==> config.mk <==
export PLATFORM = asap7
export DESIGN_NAME = dyn_adder_seq
export DESIGN_NICKNAME = d
export VERILOG_FILES = /design/src/rtl/dyn_adder_seq.sv
export SDC_FILE = /design/constraint.sdc
export NUM_CORES = 1
export LEC_CHECK = 0
export ABC_CLOCK_PERIOD_IN_PS = 770
export BUFFER_PORTS_ARGS = -buffer_cell BUFx2_ASAP7_75t_R
export CAP_MARGIN = 5
export CORE_MARGIN = 2
export CORE_UTILIZATION = 55
export CORNER = WC
export CTS_CLUSTER_SIZE = 16
export DETAILED_ROUTE_END_ITERATION = 10
export GPL_ROUTABILITY_DRIVEN = 1
export PLACE_DENSITY = 0.78
export SLEW_MARGIN = 20
export SYNTH_ARGS = -nofsm -noshare
export SYNTH_HDL_FRONTEND = slang
export SYNTH_SLANG_ARGS = --single-unit
==> constraint.sdc <==
# times in ps, capacitances in fF
create_clock -name adder_clk -period 770 [get_ports adder_clk]
set_clock_uncertainty 20 [all_clocks]
set_input_delay 154 -clock adder_clk [delete_from_list [all_inputs] [get_ports adder_clk]]
set_output_delay 154 -clock adder_clk [all_outputs]
set_load 1 [all_outputs]
==> src/rtl/dyn_adder_seq.sv <==
// Segmented sequential adder: carries ripple one segment per clock, and completion is predicted
// from the longest run of full-propagate segments so short carry chains finish early.
module dyn_adder_seq #(
  parameter int unsigned WIDTH    = 32,
  parameter int unsigned SEGMENTS = 4,
  parameter int unsigned LAT_W    = $clog2(SEGMENTS + 2)
) (
  input  logic             adder_clk,
  input  logic             adder_rst_n,
  input  logic             in_valid,
  output logic             in_ready,
  input  logic [WIDTH-1:0] a,
  input  logic [WIDTH-1:0] b,
  input  logic             cin,
  input  logic             fixed_mode,
  output logic             out_valid,
  input  logic             out_ready,
  output logic [WIDTH-1:0] sum,
  output logic             cout,
  output logic [LAT_W-1:0] latency
);

  localparam int unsigned SegW = WIDTH / SEGMENTS;

  if (WIDTH % SEGMENTS != 0) begin : g_bad_seg
    $error("WIDTH must be a multiple of SEGMENTS");
  end

  typedef enum logic [1:0] {StIdle, StBusy, StDone} state_e;

  state_e              state_q;
  logic [WIDTH-1:0]    a_q, b_q;
  logic                fixed_q;
  logic [SEGMENTS-1:0] c_q;
  logic [LAT_W-1:0]    cnt_q;
  logic                first_q;
  logic [WIDTH-1:0]    sum_q;
  logic                cout_q;
  logic [LAT_W-1:0]    lat_q;
  logic                in_ready_q, out_valid_q;

  logic [WIDTH-1:0]    sum_c;
  logic [SEGMENTS-1:0] co_c, init_co, p_c;
  logic [LAT_W-1:0]    lat_c, remain;

  always_comb begin
    logic [SegW:0] t;
    logic [SegW:0] u;
    int            run;
    int            best;
    sum_c   = '0;
    co_c    = '0;
    init_co = '0;
    p_c     = '0;
    t       = '0;
    u       = '0;
    run     = 0;
    best    = 0;
    for (int j = 0; j < int'(SEGMENTS); j++) begin
      t = {1'b0, a_q[j*SegW +: SegW]} + {1'b0, b_q[j*SegW +: SegW]}
          + {{SegW{1'b0}}, c_q[j]};
      sum_c[j*SegW +: SegW] = t[SegW-1:0];
      co_c[j]               = t[SegW];
      // Carries seeded at accept: correct for every segment not fed by a propagate run.
      u = {1'b0, a[j*SegW +: SegW]} + {1'b0, b[j*SegW +: SegW]}
          + {{SegW{1'b0}}, (j == 0) ? cin : 1'b0};
      init_co[j] = u[SegW];
      p_c[j]     = &(a_q[j*SegW +: SegW] ^ b_q[j*SegW +: SegW]);
      if (p_c[j]) run = run + 1;
      else        run = 0;
      if (run > best) best = run;
    end
    if (fixed_q) lat_c = LAT_W'(SEGMENTS + 1);
    else         lat_c = LAT_W'(best + 1);
  end

  // The down-counter is loaded with the predicted latency on the first busy cycle.
  assign remain = first_q ? lat_c : cnt_q;

  always_ff @(posedge adder_clk) begin
    if (!adder_rst_n) begin
      state_q     <= StIdle;
      a_q         <= '0;
      b_q         <= '0;
      fixed_q     <= 1'b0;
      c_q         <= '0;
      cnt_q       <= '0;
      first_q     <= 1'b0;
      sum_q       <= '0;
      cout_q      <= 1'b0;
      lat_q       <= '0;
      in_ready_q  <= 1'b1;
      out_valid_q <= 1'b0;
    end else begin
      unique case (state_q)
        StIdle: begin
          if (in_valid) begin
            a_q     <= a;
            b_q     <= b;
            fixed_q <= fixed_mode;
            c_q[0]  <= cin;
            for (int j = 1; j < int'(SEGMENTS); j++) c_q[j] <= init_co[j-1];
            first_q    <= 1'b1;
            in_ready_q <= 1'b0;
            state_q    <= StBusy;
          end
        end
        StBusy: begin
          for (int j = 1; j < int'(SEGMENTS); j++) c_q[j] <= co_c[j-1];
          first_q <= 1'b0;
          if (remain == LAT_W'(1)) begin
            sum_q       <= sum_c;
            cout_q      <= co_c[SEGMENTS-1];
            lat_q       <= lat_c;
            out_valid_q <= 1'b1;
            state_q     <= StDone;
          end else begin
            cnt_q <= remain - LAT_W'(1);
          end
        end
        StDone: begin
          if (out_ready) begin
            sum_q       <= '0;
            cout_q      <= 1'b0;
            lat_q       <= '0;
            out_valid_q <= 1'b0;
            in_ready_q  <= 1'b1;
            state_q     <= StIdle;
          end
        end
        default: state_q <= StIdle;
      endcase
    end
  end

  assign in_ready  = in_ready_q;
  assign out_valid = out_valid_q;
  assign sum       = sum_q;
  assign cout      = cout_q;
  assign latency   = lat_q;

endmodule

==> impl_metrics.json, run 1 <==
{
  "outcome": "complete, no violations",
  "core_area_um2": 170.8,
  "syn_avg_cell_area_um2": 0.1244,
  "cp-start-kind": "flip-flop",
  "layout.nets": 879,
  "dr.pass1.iters": 4,
  "cts_setup_buffers": 0,
  "gr-total-overflow": 0,
  "final-hold-violation-count": 0,
  "gp_congestion": 0.5629,
  "fp.dieW_um": 17.23,
  "synthTopCellsByCount": "INVx1, DFFHQNx1, BUFx2",
  "via_count": 6352,
  "syn-num-nets": 862,
  "tightestPinTransition_ps": 218.8,
  "finalSetupViolCount": 0,
  "fin_area_um2": 104.7,
  "grt_pass1_wl_um": 2952,
  "dpl.hpwl_um": 1449,
  "grt_use_total": 0.07582,
  "ant_nets": 0,
  "setup.worst_path.end_class": "flip-flop",
  "m2Wirelength_um": 727,
  "slew_headroom": 0.3163,
  "drive_above_1_share": 0.4844,
  "cts.sinks": 113,
  "die-area_um2": 296.9,
  "drcViolationCount": 0,
  "synth_ff_type": "DFFHQNx1",
  "worstPathMaxFanout": 35,
  "cts_tree": "built",
  "layout_min_cycle_time_ps": 677.3,
  "synth_cells": 774,
  "synth.top_cell.area_share": 0.3422,
  "finalCritPeriodShare": 0.8796,
  "synth_area_leaders": "DFFHQNx1, OA211x2, BUFx2, MAJx2, INVx1",
  "grt_setup_unrepaired": "no",
  "synth-seq-area-share": 0.3422,
  "viasPerCell": 7.066,
  "synth.distinct_cells": 36,
  "dpl_cell_area_um2": 98.69,
  "p_leak_nw": 1284,
  "synth.cell_area_um2": 96.29,
  "root_buffer": "BUFx4",
  "fp.dieH_um": 17.23,
  "ys_seq_elements": 113,
  "cts_hold_buf": 0,
  "initial_utilization": 0.5639,
  "final_core_util": 0.6130,
  "grt_max_degree": 101,
  "cts_inserted_buffers": 17,
  "required_ps": 846,
  "clock_path_buffers": 2,
  "max_freq_mhz": 1477,
  "fin_tns_setup_ps": 0,
  "cts-resized-gates": 0,
  "drt-total-wl_um": 1874,
  "hold_class": "primary input to flip-flop",
  "cts_max_level": 4,
  "wl_m3_um": 852,
  "pin_count": 108,
  "ir_worst_vdd_uv": 1853,
  "antenna_cells": 0,
  "crit_type": "flip-flop to flip-flop",
  "arrival_ps": 754,
  "async_flop_share": 0,
  "drt_iter0_markers": 139,
  "slew_violations": 0,
  "yosysWarnings": 1,
  "pwr_density_cell_nw_per_um2": 4224,
  "clk_pin_slew_ps": 21,
  "grt_pass1_vias": 5964,
  "clk-insertion-delay-late_ps": 122,
  "wire_per_inst_um": 2.085,
  "rows": 48,
  "dr_wl_m4_um": 193,
  "drv_cap": 0,
  "synth_most_common_cell": "INVx1",
  "synth.largest_area_cell": "DFFHQNx1",
  "area_growth_pct": 8.722,
  "io_buffers": 107
}
## cells in the final DEF, fill, tap and decap left out, types with 17 or more instances in the layout
| cell | Yosys | layout |
|---|---|---|
| FAx1 | 18 | 18 |
| XNOR2x2 | 17 | 17 |
| AND3x1 | 35 | 35 |
| OA211x2 | 71 | 71 |
| BUFx2 | 112 | 110 |
| INVx1 | 115 | 115 |
| DFFHQNx1 | 113 | 113 |
| XOR2x2 | 28 | 28 |
| MAJx2 | 42 | 42 |
| NAND2x1 | 46 | 46 |
| BUFx10 | 0 | 20 |
| AND4x1 | 39 | 39 |
| AO21x2 | 20 | 20 |
| OR2x2 | 41 | 41 |
## kinds of logic after synthesis
family	synth area share
AO/OA/AOI/OAI	0.1675
XOR/XNOR	0.07859
adder cells (fa/ha/maj)	0.09540
buffers and inverters	0.1434
flip-flops	0.3422
AND/OR/NAND/NOR	0.1729
## worst max-delay path: stages, from the launching register on
cell and delay (ps):
DFFHQNx1 107, XOR2x1 57, NAND2x1 26, OR5x1 54, AOI211x1 69, OAI22x1 52
OA211x2 59, BUFx3 76, AND3x1 77, AO32x1 52
## stage by stage
step                hold slack [ps]  power [mW]  worst slack (ps)  instances
finish                        53.90      0.4422             92.73        899
global route                  49.17      0.4549             63.26        899
CTS                           51.40      0.4430             89.00        897
detailed placement            78.96      0.2840             93.74        866
global placement              76.41      0.2822             103.6        866
floorplan                     73.37      0.2758             125.6        774
## report_power, final
group / internal [mW] / switching, mW / leakage (nW)
clock network: 0.105 / 0.0562 / 107
registers: 0.157 / 0.0112 / 308
logic: 0.0596 / 0.0522 / 869
## registers in the layout (all words and copies together), names as in the netlist
register   count
out_valid      1
a_q           32
cout           1
cnt_q          3
state_q        2
b_q           32
latency        3
first_q        1
fixed_q        1
sum           32
in_ready       1
c_q            4
## cell type report
| type | instances | area [um2] |
|---|---|---|
| Fill cell | 870 | 66.08 |
| Clock buffer | 25 | 4.884 |
| Timing Repair Buffer | 115 | 9.025 |
| Multi-Input combinational cell | 429 | 49.53 |
| Sequential cell | 113 | 32.95 |
| Inverter | 115 | 5.030 |
| Clock inverter | 6 | 0.4666 |
| Tap cell | 96 | 2.799 |
## layer usage
metal	up-vias	track usage	part of all wire
M7	-	0	0
M6	0	0	0
M5	0	0.03387	0.053
M4	91	0.02830	0.10
M3	355	0.1389	0.45
M2	3403	0.1707	0.39
M1	2503	-	-
## path summary, 6_finish.rpt
kind / startpoint / to / depth (start not counted) / slack, ps
hold reg to reg: cnt_q[2] / cnt_q[2] / 2 / 80
setup / recovery: a_q[30] / latency[1] / 9 / 93
setup reg to reg: a_q[30] / latency[1] / 9 / 93
hold / removal: out_ready / state_q[1] / 3 / 54
Note: power is estimated with default switching activity, not from simulation.
==> inputs of run 2 (changes only) <==
- CORE_MARGIN: 2 -> not set
==> run 2 against run 1 <==
Core utilization is 0.61 points higher; register-to-register slack worse by 18 ps; largest cell class unchanged; critical path type unchanged; design area is 0.99% higher; global-route usage is 1.8 points higher; non-clock buffer count is 1 lower; combinational power hardly changed; sequential share of layout area is 0.31 points lower.
==> impl_metrics.json, run 2 (synthesis gave the netlist of run 1 again) <==
{
  "dpl.hpwl_um": 1337,
  "use_m4": 0.04071,
  "pin_count": 108,
  "antenna_cells": 0,
  "cp_cell_sequence": "XOR2x1, NAND2x1, OR5x1, AOI211x1, OA31x2, AND2x2, NAND2x2, AO32x1",
  "drive_above_1_share": 0.4844,
  "p_leak_nw": 1310,
  "p_switching_uw": 123.7,
  "fin_tns_setup_ps": 0,
  "critical-path-max-stage-delay_ps": 109,
  "cts_max_level": 4,
  "dp_cells": 867,
  "ir_worst_vdd_uv": 1634,
  "grtUsagem3": 0.1755,
  "layout.nets": 878,
  "final_common_cell": "INVx1",
  "worstPathMaxFanout": 38,
  "slew_headroom": 0.2710,
  "drt-total-wl_um": 1752,
  "cts_tree": "built",
  "layout_min_cycle_time_ps": 695.5,
  "grt_pass1_wl_um": 2829,
  "path_buf_inv": 0,
  "tightestPinTransition_ps": 233.3,
  "cts_hold_buf": 0,
  "initial_utilization": 0.5639,
  "swShare": 0.2548,
  "die-area_um2": 232.0,
  "hold_class": "primary input to flip-flop",
  "cpMaxStageDelayCell": "DFFHQNx1",
  "area_growth_pct": 9.798,
  "sequentialPowerShare": 0.346,
  "crit_family": "simple AND/OR/NAND/NOR gates",
  "ff_latch_area_um2": 32.95,
  "grt_max_degree": 86,
  "crit_type": "flip-flop to flip-flop",
  "clk-insertion-delay-late_ps": 125,
  "final-hold-violation-count": 0,
  "io_buffers": 107,
  "core_area_um2": 170.8,
  "busiest_layer": "M2",
  "gr-total-overflow": 0,
  "pwr_density_cell_nw_per_um2": 4592,
  "drcViolationCount": 0,
  "grt_setup_unrepaired": "no",
  "intPower_uw": 360.5,
  "slew_violations": 0,
  "cts-resized-gates": 0,
  "grt_pass1_vias": 6071,
  "grt_use_total": 0.09428,
  "cts_setup_buffers": 0,
  "cts_inserted_buffers": 17,
  "finalCritPeriodShare": 0.9032,
  "fp.dieH_um": 15.23,
  "clock_path_buffers": 2,
  "cp-start-kind": "flip-flop",
  "arrival_ps": 790,
  "dp_slack_ps": 89.18,
  "multiInputGateArea_um2": 49.53,
  "fin_cells": 899,
  "finalSetupViolCount": 0,
  "max_freq_mhz": 1438,
  "via_count": 6262,
  "ant_nets": 0,
  "fp.dieW_um": 15.23,
  "required_ps": 864,
  "final_cell_mix": "INVx1, DFFHQNx1, BUFx2",
  "combPwrFrac": 0.231,
  "outcome": "complete, no violations",
  "clkPwrFrac": 0.423,
  "cts.sinks": 113,
  "wire_per_inst_um": 1.949,
  "finalWorstSetupSlack_ps": 74.53,
  "root_buffer": "BUFx4",
  "gp_congestion": 0.5641,
  "fillers": 830,
  "m2_usage": 0.2159,
  "drt_iter0_markers": 165,
  "setup.worst_path.end_class": "flip-flop",
  "dr.pass1.iters": 4,
  "clk_pin_slew_ps": 22,
  "drv_cap": 0,
  "rows": 48,
  "viasPerCell": 6.966
}
## run 2: cell types whose count changed in the layout (fill, tap and decap cells not counted)
cell	change
BUFx10	-2
BUFx4f	-1
BUFx3	+1
BUFx16f	-2
BUFx2	-1
BUFx24	+5
## run 2: worst min-delay path, cell delays in order
cell	delay, ps
BUFx2	22
OR3x1	25
AOI21x1	13
## run 2: cell type report
| class | instances | share of cell area |
|---|---|---|
| multi-input cells | 429 | 0.4685 |
| flip-flops and latches | 113 | 0.3117 |
| repair buffers | 114 | 0.08013 |
| clock buffers | 26 | 0.06123 |
| inverters | 115 | 0.04758 |
| well taps | 96 | 0.02648 |
| clock inverters | 6 | 0.004413 |
## run 2: metrics by stage
stage	util	hold WS (ps)	area [um2]	power, mW
final	0.6191	48.37	105.7	0.4854
after CTS	0.6191	49.03	105.7	0.4865
after global placement	0.5785	77.35	98.78	0.2822
after detailed placement	0.5785	79.79	98.78	0.2839
after global routing	0.6191	44.08	105.7	0.4980
after floorplan	-	73.37	96.29	0.2758
## run 2: metal layers
metal	wire, um	part of all wire
M7	0	0
M6	0	0
M5	74	0.042
M4	185	0.11
M3	816	0.47
M2	675	0.39
## run 2: path summary, 6_finish.rpt
path,start,endpoint,slack [ps],cells after the start
setup / recovery,a_q[30],sum[6],75,8
hold / removal,out_ready,state_q[1],48,3
setup reg to reg,a_q[30],sum[6],75,8
hold reg to reg,cnt_q[2],cnt_q[2],81,2
## run 2: power by group through the flow
stage / combinational, mW / clock, mW / sequential, mW
2_1_floorplan: 0.105 / 0 / 0.171
3_3_place_gp: 0.110 / 0 / 0.172
3_5_place_dp: 0.111 / 0 / 0.172
4_1_cts: 0.112 / 0.206 / 0.168
5_1_grt: 0.118 / 0.211 / 0.169
6_report: 0.112 / 0.205 / 0.168
